This design was run with modified .lib files in place of the original ASAP7 PDK's. Gate delays, capacitances and power were changed (see the excerpt below), so these are not the results of the original ASAP7. The PDK's .lef, .gds and wire RC files are unchanged.

--- src/rtl/mulchan_rd_scheduler.sv ---
// Round-robin scheduler sharing one AXI read master among CH_NUM read channels.
// Define ARB_FIXED_PRIO_EN to select the lowest-index requester instead of round-robin.
module mulchan_rd_scheduler #(
    parameter int unsigned CH_NUM   = 4,
    parameter int unsigned CH_IDX_W = 2,
    parameter int unsigned ADDR_W   = 30,
    parameter int unsigned LEN_W    = 8
) (
    input  logic                       clk,
    input  logic                       rst,
    input  logic [CH_NUM-1:0]          ch_rd_req,
    input  logic [CH_NUM*ADDR_W-1:0]   ch_rd_addr,
    input  logic [CH_NUM*LEN_W-1:0]    ch_rd_len,
    output logic [CH_NUM-1:0]          ch_rd_grant,
    input  logic                       axi_rd_ready,
    input  logic                       axi_rd_done,
    output logic                       axi_rd_start,
    output logic [ADDR_W-1:0]          axi_rd_addr,
    output logic [LEN_W-1:0]           axi_rd_len,
    output logic [CH_IDX_W-1:0]        cur_chan,
    output logic                       arb_busy
);

    typedef enum logic [1:0] {StIdle, StStart, StBusy} state_e;

    state_e                state_q, state_d;
    logic [CH_NUM-1:0]     grant_q, grant_d;
    logic                  start_q, start_d;
    logic [ADDR_W-1:0]     addr_q, addr_d;
    logic [LEN_W-1:0]      len_q, len_d;
    logic [CH_IDX_W-1:0]   cur_q, cur_d;
    logic [CH_IDX_W-1:0]   rr_ptr_q, rr_ptr_d;
    logic                  busy_q;

    logic [CH_IDX_W-1:0]   winner;
    logic                  win_valid;

`ifdef ARB_FIXED_PRIO_EN
    always_comb begin
        winner    = '0;
        win_valid = 1'b0;
        for (int unsigned i = 0; i < CH_NUM; i++) begin
            if (!win_valid && ch_rd_req[CH_IDX_W'(i)]) begin
                winner    = CH_IDX_W'(i);
                win_valid = 1'b1;
            end
        end
    end
`else
    logic [CH_IDX_W-1:0] cand;

    // Search starts at rr_ptr and wraps modulo CH_NUM, so non-power-of-two counts stay in range.
    always_comb begin
        winner    = '0;
        win_valid = 1'b0;
        cand      = '0;
        for (int unsigned i = 0; i < CH_NUM; i++) begin
            cand = CH_IDX_W'((32'(rr_ptr_q) + i) % CH_NUM);
            if (!win_valid && ch_rd_req[cand]) begin
                winner    = cand;
                win_valid = 1'b1;
            end
        end
    end
`endif

    always_comb begin
        state_d  = state_q;
        grant_d  = grant_q;
        start_d  = 1'b0;
        addr_d   = addr_q;
        len_d    = len_q;
        cur_d    = cur_q;
        rr_ptr_d = rr_ptr_q;
        unique case (state_q)
            StIdle: begin
                if (win_valid) begin
                    state_d  = StStart;
                    grant_d  = {{(CH_NUM-1){1'b0}}, 1'b1} << winner;
                    cur_d    = winner;
                    addr_d   = ch_rd_addr[32'(winner)*ADDR_W +: ADDR_W];
                    len_d    = ch_rd_len[32'(winner)*LEN_W +: LEN_W];
                    rr_ptr_d = (winner == CH_IDX_W'(CH_NUM-1)) ? '0 : winner + 1'b1;
                end
            end
            StStart: begin
                if (axi_rd_ready) begin
                    state_d = StBusy;
                    start_d = 1'b1;
                end
            end
            StBusy: begin
                // Grant stays up through the done cycle; the channel samples grant && done.
                if (axi_rd_done) begin
                    state_d = StIdle;
                    grant_d = '0;
                end
            end
            default: begin
                state_d = StIdle;
                grant_d = '0;
            end
        endcase
    end

    always_ff @(posedge clk) begin
        if (rst) begin
            state_q  <= StIdle;
            grant_q  <= '0;
            start_q  <= 1'b0;
            addr_q   <= '0;
            len_q    <= '0;
            cur_q    <= '0;
            rr_ptr_q <= '0;
            busy_q   <= 1'b0;
        end else begin
            state_q  <= state_d;
            grant_q  <= grant_d;
            start_q  <= start_d;
            addr_q   <= addr_d;
            len_q    <= len_d;
            cur_q    <= cur_d;
            rr_ptr_q <= rr_ptr_d;
            busy_q   <= (state_d != StIdle);
        end
    end

    assign ch_rd_grant  = grant_q;
    assign axi_rd_start = start_q;
    assign axi_rd_addr  = addr_q;
    assign axi_rd_len   = len_q;
    assign cur_chan     = cur_q;
    assign arb_busy     = busy_q;

endmodule

--- config.mk ---
export PLATFORM = asap7
export DESIGN_NAME = mulchan_rd_scheduler
export DESIGN_NICKNAME = d
export VERILOG_FILES = /design/src/rtl/mulchan_rd_scheduler.sv
export SDC_FILE = /design/constraint.sdc
export NUM_CORES = 1
export LEC_CHECK = 0
export BC_NLDM_LIB_FILES = /design/modified/asap7sc7p5t_AO_RVT_FF_nldm_211120.lib /design/modified/asap7sc7p5t_INVBUF_RVT_FF_nldm_220122.lib /design/modified/asap7sc7p5t_OA_RVT_FF_nldm_211120.lib /design/modified/asap7sc7p5t_SIMPLE_RVT_FF_nldm_211120.lib /design/modified/asap7sc7p5t_SEQ_RVT_FF_nldm_220123.lib
export BUFFER_PORTS_ARGS = -buffer_cell BUFx2_ASAP7_75t_R
export CORE_ASPECT_RATIO = 1.1
export CORE_MARGIN = 3
export CORE_UTILIZATION = 31
export CORNER = BC
export DETAILED_ROUTE_END_ITERATION = 8
export GPL_TIMING_DRIVEN = 0
export PLACE_DENSITY_LB_ADDON = 0.3
export SLEW_MARGIN = 10
export SYNTH_ARGS = -nofsm -noshare
export SYNTH_HDL_FRONTEND = slang
export SYNTH_SLANG_ARGS = --single-unit
--- constraint.sdc ---
# times in ps, capacitances in fF
create_clock -name clk -period 700 [get_ports clk]
set_input_delay 105 -clock clk [delete_from_list [all_inputs] [get_ports clk]]
set_output_delay 105 -clock clk [all_outputs]
set_load 0.5 [all_outputs]
--- asap7_excerpts/config.mk ---
# From asap7/config.mk (excerpt)
# The design's config.mk overrides what is set with ?=.
export DONT_USE_CELLS          = *x1p*_ASAP7* *xp*_ASAP7*
export DONT_USE_CELLS          += SDF* ICG*
export IO_PLACER_H             ?= M4
export IO_PLACER_V             ?= M5
export MIN_ROUTING_LAYER       ?= M2
export MIN_CLK_ROUTING_LAYER   ?= M4
export MAX_ROUTING_LAYER       ?= M7
--- asap7_excerpts/tech.lef ---
# From asap7/lef/asap7_tech_1x_201209.lef (excerpt)
LAYER M2
  TYPE ROUTING ;
  DIRECTION HORIZONTAL ;
  WIDTH 0.018 ;
  PITCH 0.045 0.036 ;
END M2
LAYER M3
  TYPE ROUTING ;
  DIRECTION VERTICAL ;
  PITCH 0.036 ;
  WIDTH 0.018 ;
END M3
LAYER M4
  TYPE ROUTING ;
  DIRECTION HORIZONTAL ;
  PITCH 0.048 ;
  WIDTH 0.024 ;
END M4
LAYER M5
  TYPE ROUTING ;
  DIRECTION VERTICAL ;
  PITCH 0.048 ;
  WIDTH 0.024 ;
END M5
LAYER M6
  TYPE ROUTING ;
  DIRECTION HORIZONTAL ;
  PITCH 0.064 ;
  WIDTH 0.032 ;
END M6
LAYER M7
  TYPE ROUTING ;
  DIRECTION VERTICAL ;
  PITCH 0.064 ;
  WIDTH 0.032 ;
  TYPE ROUTING ;
  DIRECTION VERTICAL ;
END M7
# From asap7/lef/asap7sc7p5t_28_R_1x_220121a.lef (excerpt)
SITE asap7sc7p5t
  CLASS CORE ;
  SIZE 0.054 BY 0.270 ;
END asap7sc7p5t
--- asap7_excerpts/setRC.tcl ---
# From asap7/setRC.tcl (excerpt)
# Resistance in kohm and capacitance in fF, per um of wire. Final timing uses extracted values instead.
set_layer_rc -layer M2 -resistance 4.62311E-02 -capacitance 1.84542E-01
set_layer_rc -layer M3 -resistance 3.63251E-02 -capacitance 1.53955E-01
set_layer_rc -layer M4 -resistance 2.03083E-02 -capacitance 1.89434E-01
set_layer_rc -layer M5 -resistance 1.93005E-02 -capacitance 1.71593E-01
set_layer_rc -layer M6 -resistance 1.18619E-02 -capacitance 1.76146E-01
set_layer_rc -layer M7 -resistance 1.25311E-02 -capacitance 1.47030E-01
set_wire_rc -signal -resistance 3.23151E-02 -capacitance 1.73323E-01
set_wire_rc -clock -resistance 5.13971E-02 -capacitance 1.44549E-01
--- asap7_excerpts/modified/cells.lib ---
/* modified .lib: these are not the original PDK's values */
/* An excerpt, not the whole library; the values are the modified ones that the flow read. It holds,
   for a selection of cell families, the type with the most instances after synthesis (run 1). Some
   cells of the worst setup path after synthesis (run 1) are included. Delay tables are given for
   some arcs of that path, cut to the rows and columns near its slews and loads. Where several
   tables fit an arc's edges, the slowest sets its delay; tables that set no delay on this path are
   left out. The other tables are samples, cut to their first index points. All files have the units
   and conditions of the first. Other cells, attributes and tables are omitted. */
/* /design/modified/asap7sc7p5t_AO_RVT_FF_nldm_211120.lib (modified) */
library (asap7sc7p5t_AO_RVT_FF_nldm_211120) {
  delay_model : table_lookup;
  capacitive_load_unit (1,ff);
  leakage_power_unit : "1pW";
  time_unit : "1ps";
  voltage_unit : "1V";
  nom_voltage : 0.77;
  lu_table_template (delay_template_7x7_x1) {
    variable_1 : input_net_transition;
    variable_2 : total_output_net_capacitance;
  }
  cell (AO221x1_ASAP7_75t_R) {
    area : 0.1458;
    leakage_power () {
      value : 38.8171;
    }
    pin (Y) {
      direction : output;
      function : "(A1 * A2) + (B1 * B2) + (C)";
      max_capacitance : 46.08;
      timing () {
        related_pin : "A1";
        timing_sense : positive_unate;
        timing_type : combinational;
        cell_rise (delay_template_7x7_x1) {
          index_1 ("5, 10");
          index_2 ("0.72, 1.44");
          values ( \
            "30.6389, 34.5708", \
            "32.699, 36.6361" \
          );
        }
      }
    }
    pin (A1) {
      direction : input;
      capacitance : 0.498178;
      rise_capacitance : 0.491036;
      fall_capacitance : 0.498178;
    }
    pin (A2) {
      direction : input;
      capacitance : 0.465701;
      rise_capacitance : 0.463;
      fall_capacitance : 0.465701;
    }
    pin (B1) {
      direction : input;
      capacitance : 0.541913;
      rise_capacitance : 0.5419;
      fall_capacitance : 0.541913;
    }
    pin (B2) {
      direction : input;
      capacitance : 0.510707;
      rise_capacitance : 0.510707;
      fall_capacitance : 0.505885;
    }
    pin (C) {
      direction : input;
      capacitance : 0.507691;
      rise_capacitance : 0.500354;
      fall_capacitance : 0.507691;
    }
  }
}
/* /design/modified/asap7sc7p5t_INVBUF_RVT_FF_nldm_220122.lib (modified) */
library (asap7sc7p5t_INVBUF_RVT_FF_nldm_211120) {
  lu_table_template (delay_template_7x7_x1) {
    variable_1 : input_net_transition;
    variable_2 : total_output_net_capacitance;
  }
  cell (BUFx2_ASAP7_75t_R) {
    area : 0.0729;
    leakage_power () {
      value : 31.3123;
    }
    pin (Y) {
      direction : output;
      function : "A";
      max_capacitance : 92.16;
    }
    pin (A) {
      direction : input;
      capacitance : 0.398159;
      rise_capacitance : 0.398159;
      fall_capacitance : 0.397927;
    }
  }
  cell (BUFx4f_ASAP7_75t_R) {
    area : 0.11664;
    pin (Y) {
      direction : output;
      function : "A";
      max_capacitance : 184.32;
      timing () {
        related_pin : "A";
        timing_sense : positive_unate;
        timing_type : combinational;
        cell_fall (delay_template_7x7_x1) {
          index_1 ("5, 10, 20");
          index_2 ("2.88, 5.76, 11.52");
          values ( \
            "24.0999, 28.2117, 35.3079", \
            "27.27, 31.3919, 38.475", \
            "33.0237, 37.0631, 44.1744" \
          );
        }
      }
    }
    pin (A) {
      direction : input;
      capacitance : 0.752065;
      rise_capacitance : 0.752065;
      fall_capacitance : 0.751679;
    }
  }
  cell (BUFx6f_ASAP7_75t_R) {
    area : 0.1458;
    pin (Y) {
      direction : output;
      function : "A";
      max_capacitance : 184.32;
      timing () {
        related_pin : "A";
        timing_sense : positive_unate;
        timing_type : combinational;
        cell_rise (delay_template_7x7_x1) {
          index_1 ("20, 40, 80");
          index_2 ("2.88, 5.76, 11.52, 23.04");
          values ( \
            "28.746, 31.9602, 37.4584, 47.6588", \
            "35.2756, 38.5799, 44.2159, 54.4127", \
            "43.7437, 47.244, 53.0683, 63.281" \
          );
        }
      }
    }
    pin (A) {
      direction : input;
      capacitance : 0.91988;
      rise_capacitance : 0.91988;
      fall_capacitance : 0.917438;
    }
  }
  cell (INVx1_ASAP7_75t_R) {
    area : 0.04374;
    leakage_power () {
      value : 18.9174;
    }
    pin (Y) {
      direction : output;
      function : "!A";
      max_capacitance : 46.08;
      timing () {
        related_pin : "A";
        timing_sense : negative_unate;
        timing_type : combinational;
        cell_rise (delay_template_7x7_x1) {
          index_1 ("5, 10");
          index_2 ("0.72, 1.44, 2.88");
          values ( \
            "7.82505, 10.8004, 16.6267", \
            "10.0519, 13.3341, 19.1341" \
          );
        }
      }
    }
    pin (A) {
      direction : input;
      capacitance : 0.704227;
      rise_capacitance : 0.704188;
      fall_capacitance : 0.704227;
    }
  }
}
/* /design/modified/asap7sc7p5t_OA_RVT_FF_nldm_211120.lib (modified) */
library (asap7sc7p5t_OA_RVT_FF_nldm_211120) {
  lu_table_template (delay_template_7x7_x1) {
    variable_1 : input_net_transition;
    variable_2 : total_output_net_capacitance;
  }
  power_lut_template (power_template_7x7_x1) {
    variable_1 : input_transition_time;
    variable_2 : total_output_net_capacitance;
  }
  cell (OA211x2_ASAP7_75t_R) {
    area : 0.11664;
    pin (Y) {
      direction : output;
      function : "(A1 * B * C) + (A2 * B * C)";
      max_capacitance : 92.16;
      timing () {
        related_pin : "C";
        timing_sense : positive_unate;
        timing_type : combinational;
        when : "(A1 * A2 * B)";
        cell_fall (delay_template_7x7_x1) {
          index_1 ("10, 20");
          index_2 ("1.44, 2.88, 5.76");
          values ( \
            "31.251, 34.4312, 39.4749", \
            "34.8269, 38.0126, 43.0397" \
          );
        }
      }
    }
    pin (A1) {
      direction : input;
      capacitance : 0.373405;
      rise_capacitance : 0.370281;
      fall_capacitance : 0.373405;
    }
    pin (A2) {
      direction : input;
      capacitance : 0.393589;
      rise_capacitance : 0.393346;
      fall_capacitance : 0.393589;
    }
    pin (B) {
      direction : input;
      capacitance : 0.301542;
      rise_capacitance : 0.301542;
      fall_capacitance : 0.296901;
    }
    pin (C) {
      direction : input;
      capacitance : 0.30861;
      rise_capacitance : 0.30861;
      fall_capacitance : 0.303008;
    }
  }
  cell (OA21x2_ASAP7_75t_R) {
    area : 0.10206;
    leakage_power () {
      value : 81.6912;
    }
    pin (Y) {
      direction : output;
      function : "(A1 * B) + (A2 * B)";
      max_capacitance : 92.16;
      internal_power () {
        related_pin : "B";
        when : "(!A1 * A2)";
        rise_power (power_template_7x7_x1) {
          index_1 ("5, 10, 20");
          index_2 ("1.44, 2.88, 5.76");
          values ( \
            "0.267531, 0.279912, 0.293708", \
            "0.260261, 0.27182, 0.28635", \
            "0.254401, 0.262673, 0.267768" \
          );
        }
      }
    }
    pin (A1) {
      direction : input;
      capacitance : 0.426666;
      rise_capacitance : 0.420983;
      fall_capacitance : 0.426666;
    }
    pin (A2) {
      direction : input;
      capacitance : 0.447458;
      rise_capacitance : 0.447458;
      fall_capacitance : 0.44741;
    }
    pin (B) {
      direction : input;
      capacitance : 0.439061;
      rise_capacitance : 0.439061;
      fall_capacitance : 0.434184;
    }
  }
  cell (OAI21x1_ASAP7_75t_R) {
    area : 0.11664;
    pin (Y) {
      direction : output;
      function : "(!A1 * !A2) + (!B)";
      max_capacitance : 46.08;
      timing () {
        related_pin : "A1";
        timing_sense : negative_unate;
        timing_type : combinational;
        cell_rise (delay_template_7x7_x1) {
          index_1 ("10, 20, 40");
          index_2 ("2.88, 5.76, 11.52");
          values ( \
            "16.0597, 24.0349, 40.074", \
            "19.5737, 27.614, 43.4738", \
            "25.2928, 34.6958, 50.6259" \
          );
        }
      }
    }
    pin (A1) {
      direction : input;
      capacitance : 0.855055;
      rise_capacitance : 0.855055;
      fall_capacitance : 0.845195;
    }
    pin (A2) {
      direction : input;
      capacitance : 0.744455;
      rise_capacitance : 0.743551;
      fall_capacitance : 0.744455;
    }
    pin (B) {
      direction : input;
      capacitance : 0.951434;
      rise_capacitance : 0.951006;
      fall_capacitance : 0.951434;
    }
  }
}
/* /design/modified/asap7sc7p5t_SIMPLE_RVT_FF_nldm_211120.lib (modified) */
library (asap7sc7p5t_SIMPLE_RVT_FF_nldm_250407) {
  lu_table_template (delay_template_7x7) {
    variable_1 : input_net_transition;
    variable_2 : total_output_net_capacitance;
  }
  power_lut_template (power_template_7x7) {
    variable_1 : input_transition_time;
    variable_2 : total_output_net_capacitance;
  }
  cell (AND3x1_ASAP7_75t_R) {
    area : 0.08748;
    cell_leakage_power : 44.4928;
    leakage_power () {
      value : 44.4928;
    }
    pin (Y) {
      direction : output;
      function : "(A * B * C)";
      max_capacitance : 46.08;
      timing () {
        related_pin : "C";
        timing_sense : positive_unate;
        timing_type : combinational;
        cell_rise (delay_template_7x7) {
          index_1 ("10, 20, 40, 80");
          index_2 ("0.72, 1.44");
          values ( \
            "19.5844, 22.4447", \
            "20.9029, 23.7728", \
            "22.8027, 25.7528", \
            "25.7449, 28.772" \
          );
        }
      }
      internal_power () {
        related_pin : "C";
        rise_power (power_template_7x7) {
          index_1 ("5, 10");
          index_2 ("0.72, 1.44");
          values ( \
            "0.293321, 0.301287", \
            "0.284672, 0.292552" \
          );
        }
      }
    }
    pin (A) {
      direction : input;
      capacitance : 0.607589;
      rise_capacitance : 0.606752;
      fall_capacitance : 0.607589;
    }
    pin (B) {
      direction : input;
      capacitance : 0.569576;
      rise_capacitance : 0.569576;
      fall_capacitance : 0.559187;
    }
    pin (C) {
      direction : input;
      capacitance : 0.600238;
      rise_capacitance : 0.600238;
      fall_capacitance : 0.589135;
    }
  }
  cell (NAND2x2_ASAP7_75t_R) {
    area : 0.1458;
    cell_leakage_power : 58.4188;
    leakage_power () {
      value : 58.4188;
    }
    pin (Y) {
      direction : output;
      function : "(!A) + (!B)";
      max_capacitance : 92.16;
      timing () {
        related_pin : "A";
        timing_sense : negative_unate;
        timing_type : combinational;
        cell_rise (delay_template_7x7) {
          index_1 ("5, 10, 20");
          index_2 ("1.44, 2.88");
          values ( \
            "14.4032, 18.1762", \
            "17.4819, 21.2778", \
            "22.8611, 27.4047" \
          );
        }
      }
    }
    pin (A) {
      direction : input;
      capacitance : 2.18305;
      rise_capacitance : 2.18305;
      fall_capacitance : 2.11764;
    }
    pin (B) {
      direction : input;
      capacitance : 2.31063;
      rise_capacitance : 2.30667;
      fall_capacitance : 2.31063;
    }
  }
  cell (NOR2x1_ASAP7_75t_R) {
    area : 0.08748;
    cell_leakage_power : 30.2761;
    leakage_power () {
      value : 30.2761;
    }
    pin (Y) {
      direction : output;
      function : "(!A * !B)";
      max_capacitance : 46.08;
      timing () {
        related_pin : "A";
        timing_sense : negative_unate;
        timing_type : combinational;
        cell_rise (delay_template_7x7) {
          index_1 ("5, 10");
          index_2 ("0.72, 1.44, 2.88");
          values ( \
            "9.6102, 12.2858, 17.519", \
            "11.3364, 14.0974, 19.3568" \
          );
        }
      }
    }
    pin (A) {
      direction : input;
      capacitance : 1.07855;
      rise_capacitance : 1.04222;
      fall_capacitance : 1.07855;
    }
    pin (B) {
      direction : input;
      capacitance : 1.09315;
      rise_capacitance : 1.09315;
      fall_capacitance : 1.09121;
    }
  }
  cell (OR3x1_ASAP7_75t_R) {
    area : 0.08748;
    cell_leakage_power : 42.956;
    leakage_power () {
      value : 42.956;
    }
    pin (Y) {
      direction : output;
      function : "(A) + (B) + (C)";
      max_capacitance : 46.08;
      timing () {
        related_pin : "A";
        timing_sense : positive_unate;
        timing_type : combinational;
        cell_rise (delay_template_7x7) {
          index_1 ("5, 10, 20");
          index_2 ("0.72, 1.44, 2.88");
          values ( \
            "11.5832, 13.9967, 18.5203", \
            "13.215, 15.6315, 20.1638", \
            "15.4438, 17.8951, 22.4895" \
          );
        }
      }
    }
    pin (A) {
      direction : input;
      capacitance : 0.634084;
      rise_capacitance : 0.634084;
      fall_capacitance : 0.632893;
    }
    pin (B) {
      direction : input;
      capacitance : 0.594791;
      rise_capacitance : 0.583416;
      fall_capacitance : 0.594791;
    }
    pin (C) {
      direction : input;
      capacitance : 0.62688;
      rise_capacitance : 0.614168;
      fall_capacitance : 0.62688;
    }
  }
  cell (XNOR2x1_ASAP7_75t_R) {
    area : 0.17496;
    cell_leakage_power : 110.6;
    leakage_power () {
      value : 110.6;
    }
    pin (Y) {
      direction : output;
      function : "(A * B) + (!A * !B)";
      max_capacitance : 46.08;
      timing () {
        related_pin : "A";
        timing_sense : non_unate;
        timing_type : combinational;
        cell_rise (delay_template_7x7) {
          index_1 ("5, 10, 20");
          index_2 ("0.72, 1.44, 2.88");
          values ( \
            "10.9718, 13.9035, 19.5372", \
            "13.2927, 16.1691, 21.7982", \
            "16.9572, 20.5232, 26.538" \
          );
        }
      }
    }
    pin (A) {
      direction : input;
      capacitance : 1.2441;
      rise_capacitance : 1.21107;
      fall_capacitance : 1.2441;
    }
    pin (B) {
      direction : input;
      capacitance : 1.25744;
      rise_capacitance : 1.24686;
      fall_capacitance : 1.25744;
    }
  }
}
/* /design/modified/asap7sc7p5t_SEQ_RVT_FF_nldm_220123.lib (modified) */
library (asap7sc7p5t_SEQ_RVT_FF_nldm_220123) {
  lu_table_template (delay_template_7x7) {
    variable_1 : input_net_transition;
    variable_2 : total_output_net_capacitance;
  }
  power_lut_template (passive_power_template_7x1) {
    variable_1 : input_transition_time;
  }
  cell (DFFHQNx1_ASAP7_75t_R) {
    area : 0.2916;
    leakage_power () {
      value : 70.8281;
    }
    pin (QN) {
      direction : output;
      function : "IQN";
      max_capacitance : 46.08;
      timing () {
        related_pin : "CLK";
        timing_sense : non_unate;
        timing_type : rising_edge;
        cell_rise (delay_template_7x7) {
          index_1 ("5, 10");
          index_2 ("0.72, 1.44");
          values ( \
            "61.4339, 67.4969", \
            "64.2966, 70.2871" \
          );
        }
      }
    }
    pin (CLK) {
      direction : input;
      capacitance : 0.438488;
      rise_capacitance : 0.434657;
      fall_capacitance : 0.438488;
      internal_power () {
        when : "(!D * !QN)";
        fall_power (passive_power_template_7x1) {
          index_1 ("5, 10, 20");
          values ( \
            "0.883225, 0.876096, 0.86975" \
          );
        }
      }
    }
    pin (D) {
      direction : input;
      capacitance : 0.521934;
      rise_capacitance : 0.521934;
      fall_capacitance : 0.520175;
    }
    ff (IQN,IQNN) {
      clocked_on : "CLK";
      next_state : "!D";
    }
  }
}
# results with the modified .lib
# Word level (Yosys, flattened, before mapping)

Cells that the tools add are included.

Reduce and logical (&&, ||, !) cells: 11
Muxes and demuxes: 25
Bitwise gates (word level): 1
Add/sub/neg operators: 4
Multipliers: 1
Order comparisons: 4
Shift operators: 3
Equality and inequality tests: 5

Operators by type and width:

| kind                                                                          | count |
|---|---|
| 120-bit by 8-bit indexed part select with 30-bit output                       | 1 |
| 32-bit by 6-bit indexed part select with 8-bit output                         | 1 |
| 2-bit 2-to-1 mux                                                              | 8 |
| 2-bit by 3-bit less-than comparator with 1-bit output (second input constant) | 4 |
| 4-bit case mux with 3 select lines                                            | 1 |
| 1-bit 2-to-1 mux                                                              | 9 |
| 1-bit binary-select mux with 2-bit select                                     | 4 |
| 4-bit 2-to-1 mux                                                              | 2 |
| 2-bit by 4-bit multiplier with 6-bit output (second input constant)           | 1 |
| 2-bit case mux with 3 select lines                                            | 1 |
| 2-bit by 1-bit adder with 2-bit output (second input constant)                | 2 |
| 2-bit adder (second input constant)                                           | 2 |
| 2-bit equality test (second input constant)                                   | 2 |
| 2-bit != test (second input constant)                                         | 2 |
| 1-bit by 2-bit << shifter with 4-bit output (first input constant)            | 1 |
| 1-bit logical AND                                                             | 3 |
| 1-bit zero test                                                               | 3 |
| 3-bit AND reduction                                                           | 1 |
| 2-bit by 1-bit equality test with 1-bit output (second input constant)        | 1 |
| 2-bit zero test                                                               | 1 |
| 2-bit AND reduction                                                           | 1 |
| 2-bit nonzero test                                                            | 1 |
| 2-bit OR reduction                                                            | 1 |
| 1-bit inverter                                                                | 1 |

Word-level logic and storage cells: 62
Bits in registers: 50
Bits of input ports: 160

# Longest topological paths before layout

Gate-level depths: netlist (run 1).

Depth in word-level cells: 15
Depth in mapped cells: 9
Gate-level depth less buffers: 5

# Worst setup path before layout (run 1)

Ideal clock, no wire load.

Kind: input -> register
Start point: in ch_rd_req[2]
End point: reg addr_q[15] (netlist: axi_rd_addr[15])
Library setup time: 27.6 ps
Slack: 347.1 ps
Buffers on the path: 4
Stages: 8
Required time: 672.4 ps
Data arrival time: 325.2 ps
Cells stage by stage: BUFx4f > OA211x2 > BUFx3 > OAI21x1 > BUFx6f > BUFx3 > AND3x1 > OA31x2

Cells in the longest elaborated chain, start to end: 14
Elaborated cells on any way between the ends: 25

Ends and longest elaborated chain:

| item                                                    | line | RTL |
|---|---|---|
| start: declaration                                      | 11   | `input logic [CH_NUM-1:0] ch_rd_req,` |
| 1-bit binary-select mux with 2-bit select               | 59   | `if (!win_valid && ch_rd_req[cand]) begin` |
| 1-bit 2-to-1 mux (not written as such)                  | 59   |  |
| 1-bit 2-to-1 mux                                        | 59   |  |
| 1-bit zero test                                         | 59   |  |
| 1-bit logical AND                                       | 59   |  |
| 1-bit 2-to-1 mux                                        | 59   |  |
| 1-bit zero test                                         | 59   |  |
| 1-bit logical AND                                       | 59   |  |
| 1-bit 2-to-1 mux                                        | 59   |  |
| 1-bit zero test                                         | 59   |  |
| 1-bit logical AND                                       | 59   |  |
| 2-bit 2-to-1 mux                                        | 59   |  |
| 2-bit by 4-bit multiplier with 6-bit output             | 81   | `addr_d = ch_rd_addr[32'(winner)*ADDR_W +: ADDR_W];` |
| 120-bit by 8-bit indexed part select with 30-bit output | 81   |  |
| end signal: assignment                                  | 120  | `addr_q <= addr_d;` |
| end: declaration                                        | 29   | `logic [ADDR_W-1:0] addr_q, addr_d;` |

Parallel ways exist; a longest one is shown, timed or not. The select of a mux whose other input is x is not followed.
A chain may end at the register's enable or synchronous reset.

# Worst setup path in the final report (run 1)

Start point: reg rr_ptr_q[1]
End point: reg addr_q[12] (netlist: axi_rd_addr[12])

Cells in the longest elaborated chain, start to end: 14
Elaborated cells on any way between the ends: 28

Ends and longest elaborated chain:

| item                                                                                 | line | RTL |
|---|---|---|
| start: declaration                                                                   | 32   | `logic [CH_IDX_W-1:0] rr_ptr_q, rr_ptr_d;` |
| start signal: assignment                                                             | 123  | `rr_ptr_q <= rr_ptr_d;` |
| branches (longest 14 deep; another with 2-bit by 4-bit multiplier with 6-bit output) | -    |  |

Several ways; the timed one is not identified. The select of a mux whose other input is x is not followed.

# Cells and area after synthesis (run 1), for the excerpt's cell types

Instances and area:

| library cell                  | count | area (µm²) |
|---|---|---|
| AND3x1                        | 80    | 6.998 |
| INVx1                         | 54    | 2.362 |
| DFFHQNx1                      | 50    | 14.580 |
| OA21x2                        | 50    | 5.103 |
| BUFx2                         | 35    | 2.552 |
| OA211x2                       | 29    | 3.383 |
| AO221x1                       | 28    | 4.082 |
| BUFx6f                        | 8     | 1.166 |
| NOR2x1                        | 7     | 0.612 |
| OAI21x1                       | 3     | 0.350 |
| OR3x1                         | 2     | 0.175 |
| XNOR2x1                       | 1     | 0.175 |
| NAND2x2                       | 1     | 0.146 |
| BUFx4f                        | 1     | 0.117 |
| types not in the excerpt (13) | 89    | 14.522 |
| all cells                     | 438   | 56.323 |

# Worst setup path after synthesis (run 1), arc by arc

Ideal clock, no wire load.

Kind: input -> register
Input arrival: 105.0 ps

Arcs:

| library cell | arc     | transitions  | input transition (ps) | output load (fF) | cell delay (ps) |
|---|---|---|---|---|---|
| BUFx4f       | A -> Y  | fall -> fall | 0.0                   | 5.39             | 24.5 |
| OA211x2      | C -> Y  | fall -> fall | 18.8                  | 0.48             | 32.3 |
| BUFx3        | A -> Y  | fall -> fall | 9.6                   | 3.56             | 29.9 |
| OAI21x1      | A1 -> Y | fall -> rise | 17.5                  | 2.91             | 18.8 |
| BUFx6f       | A -> Y  | rise -> rise | 28.4                  | 5.88             | 34.9 |
| BUFx3        | A -> Y  | rise -> rise | 18.5                  | 5.97             | 38.0 |
| AND3x1       | C -> Y  | rise -> rise | 28.7                  | 0.80             | 22.0 |
| OA31x2       | A3 -> Y | rise -> rise | 11.2                  | 0.52             | 19.9 |

Data arrival time: 325.2 ps
Required time: 672.4 ps
Slack: 347.1 ps

# results with the modified .lib
==> results of run 1 <==
[cell usage after synthesis, drive strengths merged]
library cell / instances
OA31: 38
AOI221: 1
OAI21: 3
OR4: 1
AOI21: 2
OR3: 2
AO33: 1
BUF: 51
NOR2: 7
DFFHQN: 50
AO31: 10
OA21: 50
AO21: 18
AO221: 29
OR2: 1
AND4: 1
INV: 56
AND2: 6
XNOR2: 1
NAND2: 1
OA211: 29
AND3: 80
[cells by family after synthesis]
logic type	after synthesis	share of synthesized area [%]
compound gates	181	45.9
buf+inv	107	12.3
simple gates	99	15.6
flops	50	25.9
xor+xnor	1	0.311
[layer usage]
layer	part of all wire, %	global-route usage, %
M7	0	0
M6	0	0
M5	19	7.93
M4	12	3.47
M3	39	11.7
M2	31	12.5
[worst reg2reg max path: stages (launching register included)]
cell      delay, ps
DFFHQNx1         84
BUFx6f           41
INVx2            14
AO21x1           32
AOI221x1         31
BUFx6f           43
BUFx2            50
AND3x1           29
OA31x2           20
[path summary, 6_finish.rpt]
| path | startpoint | endpoint | cells after the start |
|---|---|---|---|
| min reg2reg | state_q[1]$_SDFF_PP0_ | axi_rd_start$_SDFF_PP0_ | 1 |
| max | rr_ptr_q[1]$_SDFFE_PP0P_ | axi_rd_addr[12]$_SDFFE_PP0P_ | 8 |
| min | rst | cur_chan[0]$_SDFFE_PP0P_ | 2 |
| max reg2reg | rr_ptr_q[1]$_SDFFE_PP0P_ | axi_rd_addr[12]$_SDFFE_PP0P_ | 8 |
[report_power, final]
group / switching (W) / internal [W]
clock network: 0.0000335 / 0.0000231
registers: 0.00000638 / 0.000164
logic: 0.0000963 / 0.000133
total: 0.000136 / 0.000320
[registers in the layout (all words and copies together), names as in the netlist]
signal / flops
rr_ptr_q: 2
axi_rd_addr: 30
state_q: 2
ch_rd_grant: 4
axi_rd_start: 1
cur_chan: 2
arb_busy: 1
axi_rd_len: 8
[final cells by class]
type / count / area [um^2]
fillers: 967 / 101
multi-input cells: 281 / 34.8
repair buffers: 203 / 14.8
flip-flops and latches: 50 / 14.6
plain buffers: 51 / 4.45
well taps: 102 / 2.97
inverters: 56 / 2.48
clock buffers: 6 / 0.656
clock inverters: 2 / 0.131
[metrics by stage]
stage / setup WS, ps / instance area (um^2)
after floorplan: 347 / 56.3
after global placement: 300 / 74.1
after detailed placement: 296 / 74.1
after CTS: 342 / 74.9
after global routing: 328 / 74.9
final: 343 / 74.9
==> results.cfg, run 1 <==
[setup_path]
arrival_ps = 430
crit_type = reg -> reg
worstPathCellList = BUFx6f, INVx2, AO21x1, AOI221x1, BUFx6f, BUFx2, AND3x1, OA31x2
critPathTopFamily = buffers and inverters
worstSetupStartpointType = register
cp.buffers_inverters = 4
crit_path_end_kind = register
worstPathMaxFanout = 10
r2r_slack_ps = 343
cpMostUsedCell = BUFx6f
crit_path_top_delay_cell = DFFHQNx1
max_stage_delay_ps = 84
cp.required_ps = 772

[placement]
dpl.hpwl_um = 1960
dp_cells = 743
portBuffers = 203
gp_congestion = 0.577

[clock_network]
cts_sinks = 50
htree_levels = 2
clockRootBuffer = BUFx4
clkTransAtPathRegs_ps = 37
cts_buffer_depth = 2
ctsResizeCount = 0
clock_latency_ps = 85
postCtsSetupBuffers = 0
cts_tree = built
numCtsBuffers = 5
cts_hold_buf = 0

[pwr]
powerDensity_mw_per_mm2 = 6090
ir_drop_mv = 1.61
leakage_nw = 21.8
power_w = 0.000456

[final_layout]
drive_gt1_share_pct = 61.9
area_growth_pct = 33.0
most-common-layout-cells = 238 x BUFx2, 80 x AND3x1, 54 x INVx1
stdcell_count = 751
fin_nets = 808
n_antenna_cell = 0
utilization_pct = 42.5
final_common_cell = BUFx2

[synth]
synthTopCellsByArea = DFFHQNx1 26%, OA31x2 15%, AND3x1 12%
syn-instance-count = 438
synth_top_cell_area_share_pct = 25.9
mappedNetlistNets = 598
yosysWarnings = 1
synth.largest_area_cell = DFFHQNx1
ys_ff_latch = 50
ys_seq_area_share_pct = 25.9
syn-cell-area_um2 = 56.3
syn_area_per_cell_um2 = 0.129
synth.distinct_cells = 27

[sta]
tns_ps = 0
period_share_pct = 51.1
max_freq_mhz = 2800
rsz0062_at_grt = no
finalHoldViolCount = 0
setup-violations-final = 0
tightest_slew_ps = 87.4
period_minus_slack_ps = 357
drv_slew = 0
fin_worst_skew_ps = 4.32
hold_slack_ps = 31.9
slew_headroom_pct = 72.7

[drt]
drc = 0
route.m4.wl_um = 274
via_count = 5474
m2_length_um = 713
wl_m3_um = 905
ant_nets = 0
drt-initial-drc-count = 114
viasPerCell = 7.29
firstDrtPassIters = 4
totalWireLength_um = 2330
post_drt_wl_per_cell_um = 3.10

[run]
max_cap_violations = 0

[floorplanning]
fp.dieH_um = 20.1
start_util_pct = 32.0
pin_count = 206
die_w_um = 18.9
coreArea_um2 = 176
dieArea_um2 = 380
std_cell_rows = 51

[grt]
grt_max_degree = 16
first_global_vias = 5260
grt_pass1_wl_um = 3250
grt_use_total_pct = 7.07
grt_overflow = 0

[worst_hold_path]
hp-class = in -> reg

[outcome]
status = completed
Power figures use the tool's default switching activity.
==> inputs of run 2 (changes only) <==
==> constraint.sdc (replaced) <==
# times in ps, capacitances in fF
create_clock -name clk -period 350 [get_ports clk]
set_input_delay 52.5 -clock clk [delete_from_list [all_inputs] [get_ports clk]]
set_output_delay 52.5 -clock clk [all_outputs]
set_load 0.5 [all_outputs]
# results with the modified .lib
==> run 2 against run 1 <==
- final cell count increased by 13%
- design area increased by 9.4%
- core utilization increased by 4.0 points
- wire length increased by 3.5%
- maximum frequency increased by 4.1%
- non-clock buffer count increased by 95
- critical path depth unchanged
- sequential power increased by 100%
- global-route usage increased by 0.25 points
- critical path type unchanged
- largest cell class unchanged
==> results.cfg, run 2 (same netlist as run 1, synthesis figures left out) <==
[setup_path]
worstSetupStartpointType = register
r2r_slack_ps = 7
crit_path_end_kind = register
timing.rr.end = axi_rd_addr[20]$_SDFFE_PP0P_
cp.required_ps = 421
worstPathMaxFanout = 10
crit_type = reg -> reg
arrival_ps = 415
rr_worst_depth = 8
rr_startpoint = rr_ptr_q[1]$_SDFFE_PP0P_

[worst_hold_path]
hp-class = in -> reg
whs_path_depth = 3
min_from = ch_rd_addr[17]
worst_hold_path.endpoint = axi_rd_addr[17]$_SDFFE_PP0P_

[clock_network]
clock_latency_ps = 85
numCtsBuffers = 5
cts_tree = built
cts_sinks = 50
clkTransAtPathRegs_ps = 38
htree_levels = 2
cts_buffer_depth = 2
clockRootBuffer = BUFx4

[floorplanning]
pin_count = 206
coreArea_um2 = 176
fp.dieH_um = 20.1
dieArea_um2 = 380
die_w_um = 18.9
std_cell_rows = 51
start_util_pct = 32.0

[pwr]
p_comb_share_pct = 51.8
ir_drop_mv = 3.22
intPower_w = 0.000660
p_sw_w = 0.000280
power_w = 0.000940
pwr-share-clk_pct = 12.1
sequentialPowerShare_pct = 36.2
p_sw_share_pct = 29.8
powerDensity_mw_per_mm2 = 11500
leakage_nw = 23.4

[final_layout]
stdcell_count = 846
drive_gt1_share_pct = 66.8
register_area_um2 = 14.6
area_growth_pct = 45.4
utilization_pct = 46.5
most-common-layout-cells = 330 x BUFx2, 80 x AND3x1, 54 x INVx1
n_fill_cell = 933
fin_nets = 903
largest_reg_flops = 30
multi_input_area_um2 = 34.8
final_common_cell = BUFx2
n_antenna_cell = 0

[placement]
gp_congestion = 0.577
dpl.hpwl_um = 1960
dp_cells = 743
portBuffers = 203
pre_cts_ws_ps = -4.65

[drt]
totalWireLength_um = 2410
firstDrtPassIters = 4
drt-initial-drc-count = 104
viasPerCell = 6.96
post_drt_wl_per_cell_um = 2.85
via_count = 5884
ant_nets = 0
drc = 0

[grt]
grt_overflow = 0
grt_max_degree = 20
grt_use_total_pct = 7.32
grt_pass1_wl_um = 3430
first_global_vias = 5806

[sta]
slew_headroom_pct = 71.9
tightest_slew_ps = 89.8
drv_slew = 0
finalHoldViolCount = 0
setup-violations-final = 0
period_minus_slack_ps = 343
final.setup.worst_slack_ps = 6.64
hold_slack_ps = 5.91
rsz0062_at_grt = yes
max_freq_mhz = 2910
fin_worst_skew_ps = 4.90
period_share_pct = 98.1

[run]
max_cap_violations = 0

[outcome]
status = completed
==> run 2: repair_timing <==
item	4_1_cts	5_1_grt
setup buffers	1	3
setup endpoints to repair	15	26
gates resized for setup	0	2
hold buffers	91	1
hold endpoints to repair	42	1
cloned	0	1
pin swaps	0	0
==> run 2: critical path: stages, from the launching register on <==
cell      delay (ps)
DFFHQNx1          83
BUFx6f            42
INVx2             15
AO21x1            26
AO221x2           49
BUFx6f            36
BUFx6f            33
AND3x1            22
OA31x2            22
==> run 2: cell type report <==
class / count / share of cell area, %
buffer: 49 / 5.30
clock buffer: 6 / 0.801
clock inverter: 2 / 0.160
inverter: 56 / 3.03
multi-input combinational: 281 / 42.5
sequential: 50 / 17.8
tap: 102 / 3.63
timing repair buffer: 300 / 26.8
==> run 2: worst max path at each step <==
stage                                         from                           end  slack (ps)  cells after the start
final                     rr_ptr_q[1]$_SDFFE_PP0P_  axi_rd_addr[20]$_SDFFE_PP0P_           7                      8
after floorplan           rr_ptr_q[1]$_SDFFE_PP0P_  axi_rd_addr[10]$_SDFFE_PP0P_          28                      8
after global routing      rr_ptr_q[1]$_SDFFE_PP0P_   axi_rd_addr[4]$_SDFFE_PP0P_          -3                      8
after CTS                 rr_ptr_q[1]$_SDFFE_PP0P_  axi_rd_addr[20]$_SDFFE_PP0P_           5                      8
after global placement    rr_ptr_q[1]$_SDFFE_PP0P_  axi_rd_addr[13]$_SDFFE_PP0P_          -3                      8
after detailed placement  rr_ptr_q[1]$_SDFFE_PP0P_  axi_rd_addr[29]$_SDFFE_PP0P_          -5                      8
==> run 2: stage by stage <==
stage                     area [um^2]  TNS (ps)
after floorplan                  56.3         0
after global placement           74.1     -24.0
after detailed placement         74.1     -46.2
after CTS                        81.4         0
after global routing             81.9     -43.2
final                            81.9         0
==> run 2: power by group through the flow <==
stage	clock (W)	combinational (W)	sequential, W
6_report	0.000113	0.000486	0.000340
4_1_cts	0.000117	0.000484	0.000340
3_5_place_dp	0	0.000462	0.000350
2_1_floorplan	0	0.000339	0.000349
3_3_place_gp	0	0.000458	0.000350
5_1_grt	0.000123	0.000509	0.000342
==> run 2: layer usage <==
metal	GRT usage, %	wire length, um	vias to the layer above
M1	-	-	2222
M2	12.9	754	3036
M3	13.1	1010	443
M4	3.20	254	163
M5	7.24	395	10
M6	0	0	10
M7	0	0	-
==> inputs of run 3 (changes only) <==
--- a/config.mk
+++ b/config.mk
@@ -6,7 +6,7 @@
 export NUM_CORES = 1
 export LEC_CHECK = 0
 export BC_NLDM_LIB_FILES = /design/modified/asap7sc7p5t_AO_RVT_FF_nldm_211120.lib /design/modified/asap7sc7p5t_INVBUF_RVT_FF_nldm_220122.lib /design/modified/asap7sc7p5t_OA_RVT_FF_nldm_211120.lib /design/modified/asap7sc7p5t_SIMPLE_RVT_FF_nldm_211120.lib /design/modified/asap7sc7p5t_SEQ_RVT_FF_nldm_220123.lib
-export BUFFER_PORTS_ARGS = -buffer_cell BUFx2_ASAP7_75t_R
+export BUFFER_PORTS_ARGS = -buffer_cell BUFx4_ASAP7_75t_R
 export CORE_ASPECT_RATIO = 1.1
 export CORE_MARGIN = 3
 export CORE_UTILIZATION = 31
# results with the modified .lib
==> run 3 against run 2 <==
- clock power rose by 27%
- final cell count fell by 1.7%
- flip-flop and latch count did not move
- critical endpoint is now axi_rd_addr[12]$_SDFFE_PP0P_
==> results.cfg, run 3 (same netlist as run 1, synthesis figures left out) <==
[pwr]
powerDensity_mw_per_mm2 = 11600
pwr-share-clk_pct = 14.1
intPower_w = 0.000731
p_comb_share_pct = 52.4
ir_drop_mv = 2.77
leakage_nw = 25.8
p_sw_share_pct = 28.1
sequentialPowerShare_pct = 33.5
p_sw_w = 0.000285

[final_layout]
largest_reg_flops = 30
n_fill_cell = 900
stdcell_count = 832
n_antenna_cell = 0
fin_nets = 889
drive_gt1_share_pct = 66.2
most-common-layout-cells = 208 x BUFx4, 114 x BUFx2, 80 x AND3x1
fin_area_um2 = 87.4
area_growth_pct = 55.2
final_common_cell = BUFx4

[drt]
drt-initial-drc-count = 124
viasPerCell = 6.93
via_count = 5763
firstDrtPassIters = 4
totalWireLength_um = 2420
post_drt_wl_per_cell_um = 2.91
ant_nets = 0
drc = 0

[grt]
grt_pass1_wl_um = 3410
grt_max_degree = 20
first_global_vias = 5785
grt_overflow = 0
grt_use_total_pct = 7.36

[sta]
setup-violations-final = 0
slew_headroom_pct = 72.8
tightest_slew_ps = 87.0
rsz0062_at_grt = no
finalHoldViolCount = 0
period_minus_slack_ps = 343
max_freq_mhz = 2920
fin_worst_skew_ps = 4.94
period_share_pct = 97.9
final.setup.worst_slack_ps = 7.30
drv_slew = 0

[clock_network]
clock_latency_ps = 86
numCtsBuffers = 5
cts_tree = built
clkTransAtPathRegs_ps = 42
cts_sinks = 50
htree_levels = 2
clockRootBuffer = BUFx4
cts_buffer_depth = 2

[placement]
gp_congestion = 0.576
dp_cells = 743
dpl.hpwl_um = 1970
pre_cts_ws_ps = -4.17
portBuffers = 203
placed_area_um2 = 80.0

[floorplanning]
start_util_pct = 32.0
dieArea_um2 = 380
std_cell_rows = 51
pin_count = 206
coreArea_um2 = 176
fp.dieH_um = 20.1
die_w_um = 18.9

[setup_path]
crit_type = reg -> reg
worstSetupStartpointType = register
crit_path_end_kind = register
worstPathMaxFanout = 10
arrival_ps = 416
cp.required_ps = 423

[worst_hold_path]
hp-class = in -> reg

[run]
max_cap_violations = 0

[outcome]
status = completed
run 3: cell count changes in the layout (fill, tap and decap cells not counted):
cell	change
BUFx3	-2
INVx2	-2
BUFx2	-216
BUFx16f	+1
BUFx4	+203
INVx5	+1
BUFx12f	+2
BUFx6f	-1
run 3: layer usage:
| layer | routed length, um | global-route usage, % | up-vias |
|---|---|---|---|
| M7 | 0 | 0 | - |
| M6 | 0 | 0 | 6 |
| M5 | 416 | 7.74 | 6 |
| M4 | 233 | 3.02 | 173 |
| M3 | 1000 | 13.1 | 398 |
| M2 | 766 | 12.9 | 2986 |
| M1 | - | - | 2194 |
run 3: final timing paths:
check	from	endpoint	slack (ps)	depth (start not counted)
max reg2reg	rr_ptr_q[1]$_SDFFE_PP0P_	axi_rd_addr[12]$_SDFFE_PP0P_	7	8
min reg2reg	state_q[1]$_SDFF_PP0_	axi_rd_start$_SDFF_PP0_	79	1
min	ch_rd_addr[89]	axi_rd_addr[29]$_SDFFE_PP0P_	6	3
max	rr_ptr_q[1]$_SDFFE_PP0P_	axi_rd_addr[12]$_SDFFE_PP0P_	7	8
run 3: power groups by stage:
| stage | registers (W) | logic (W) | clock network [W] |
|---|---|---|---|
| after floorplan | 0.000349 | 0.000339 | 0 |
| after global placement | 0.000350 | 0.000503 | 0 |
| after detailed placement | 0.000350 | 0.000507 | 0 |
| after CTS | 0.000341 | 0.000525 | 0.000146 |
| after global routing | 0.000342 | 0.000556 | 0.000150 |
| final | 0.000340 | 0.000533 | 0.000143 |
run 3: cell type report:
| type | instances | area [um^2] | area share (%) |
|---|---|---|---|
| Sequential cell | 50 | 14.6 | 16.7 |
| Clock inverter | 1 | 0.102 | 0.117 |
| Clock buffer | 7 | 0.977 | 1.12 |
| Timing Repair Buffer | 286 | 26.9 | 30.7 |
| Inverter | 56 | 2.49 | 2.85 |
| Buffer | 49 | 4.58 | 5.24 |
| Tap cell | 102 | 2.97 | 3.40 |
| Multi-Input combinational cell | 281 | 34.8 | 39.8 |
run 3: what timing repair did:
item | CTS | global route
resized for setup | 0 | 5
hold buffers | 79 | 0
endpoints found under the setup margin | 15 | 27
cloned | 0 | 1
setup buffers | 0 | 3
hold endpoints to repair | 42 | 0
run 3: critical path: stages (launching register included):
cell,delay (ps)
DFFHQNx1,82
BUFx6f,42
INVx3,13
AO21x1,26
AO221x2,49
BUFx6f,37
BUFx6f,34
AND3x1,22
OA31x2,21
run 3: through the flow:
stage          hold WS [ps]  util (%)  TNS (ps)  power (W)
6_report               6.13      49.6         0    0.00102
5_1_grt                1.22      49.6         0    0.00105
4_1_cts                2.83      49.2         0    0.00101
3_5_place_dp           74.9      45.4     -54.0   0.000857
3_3_place_gp           72.8      45.4     -3.04   0.000852
2_1_floorplan          43.2         -         0   0.000687
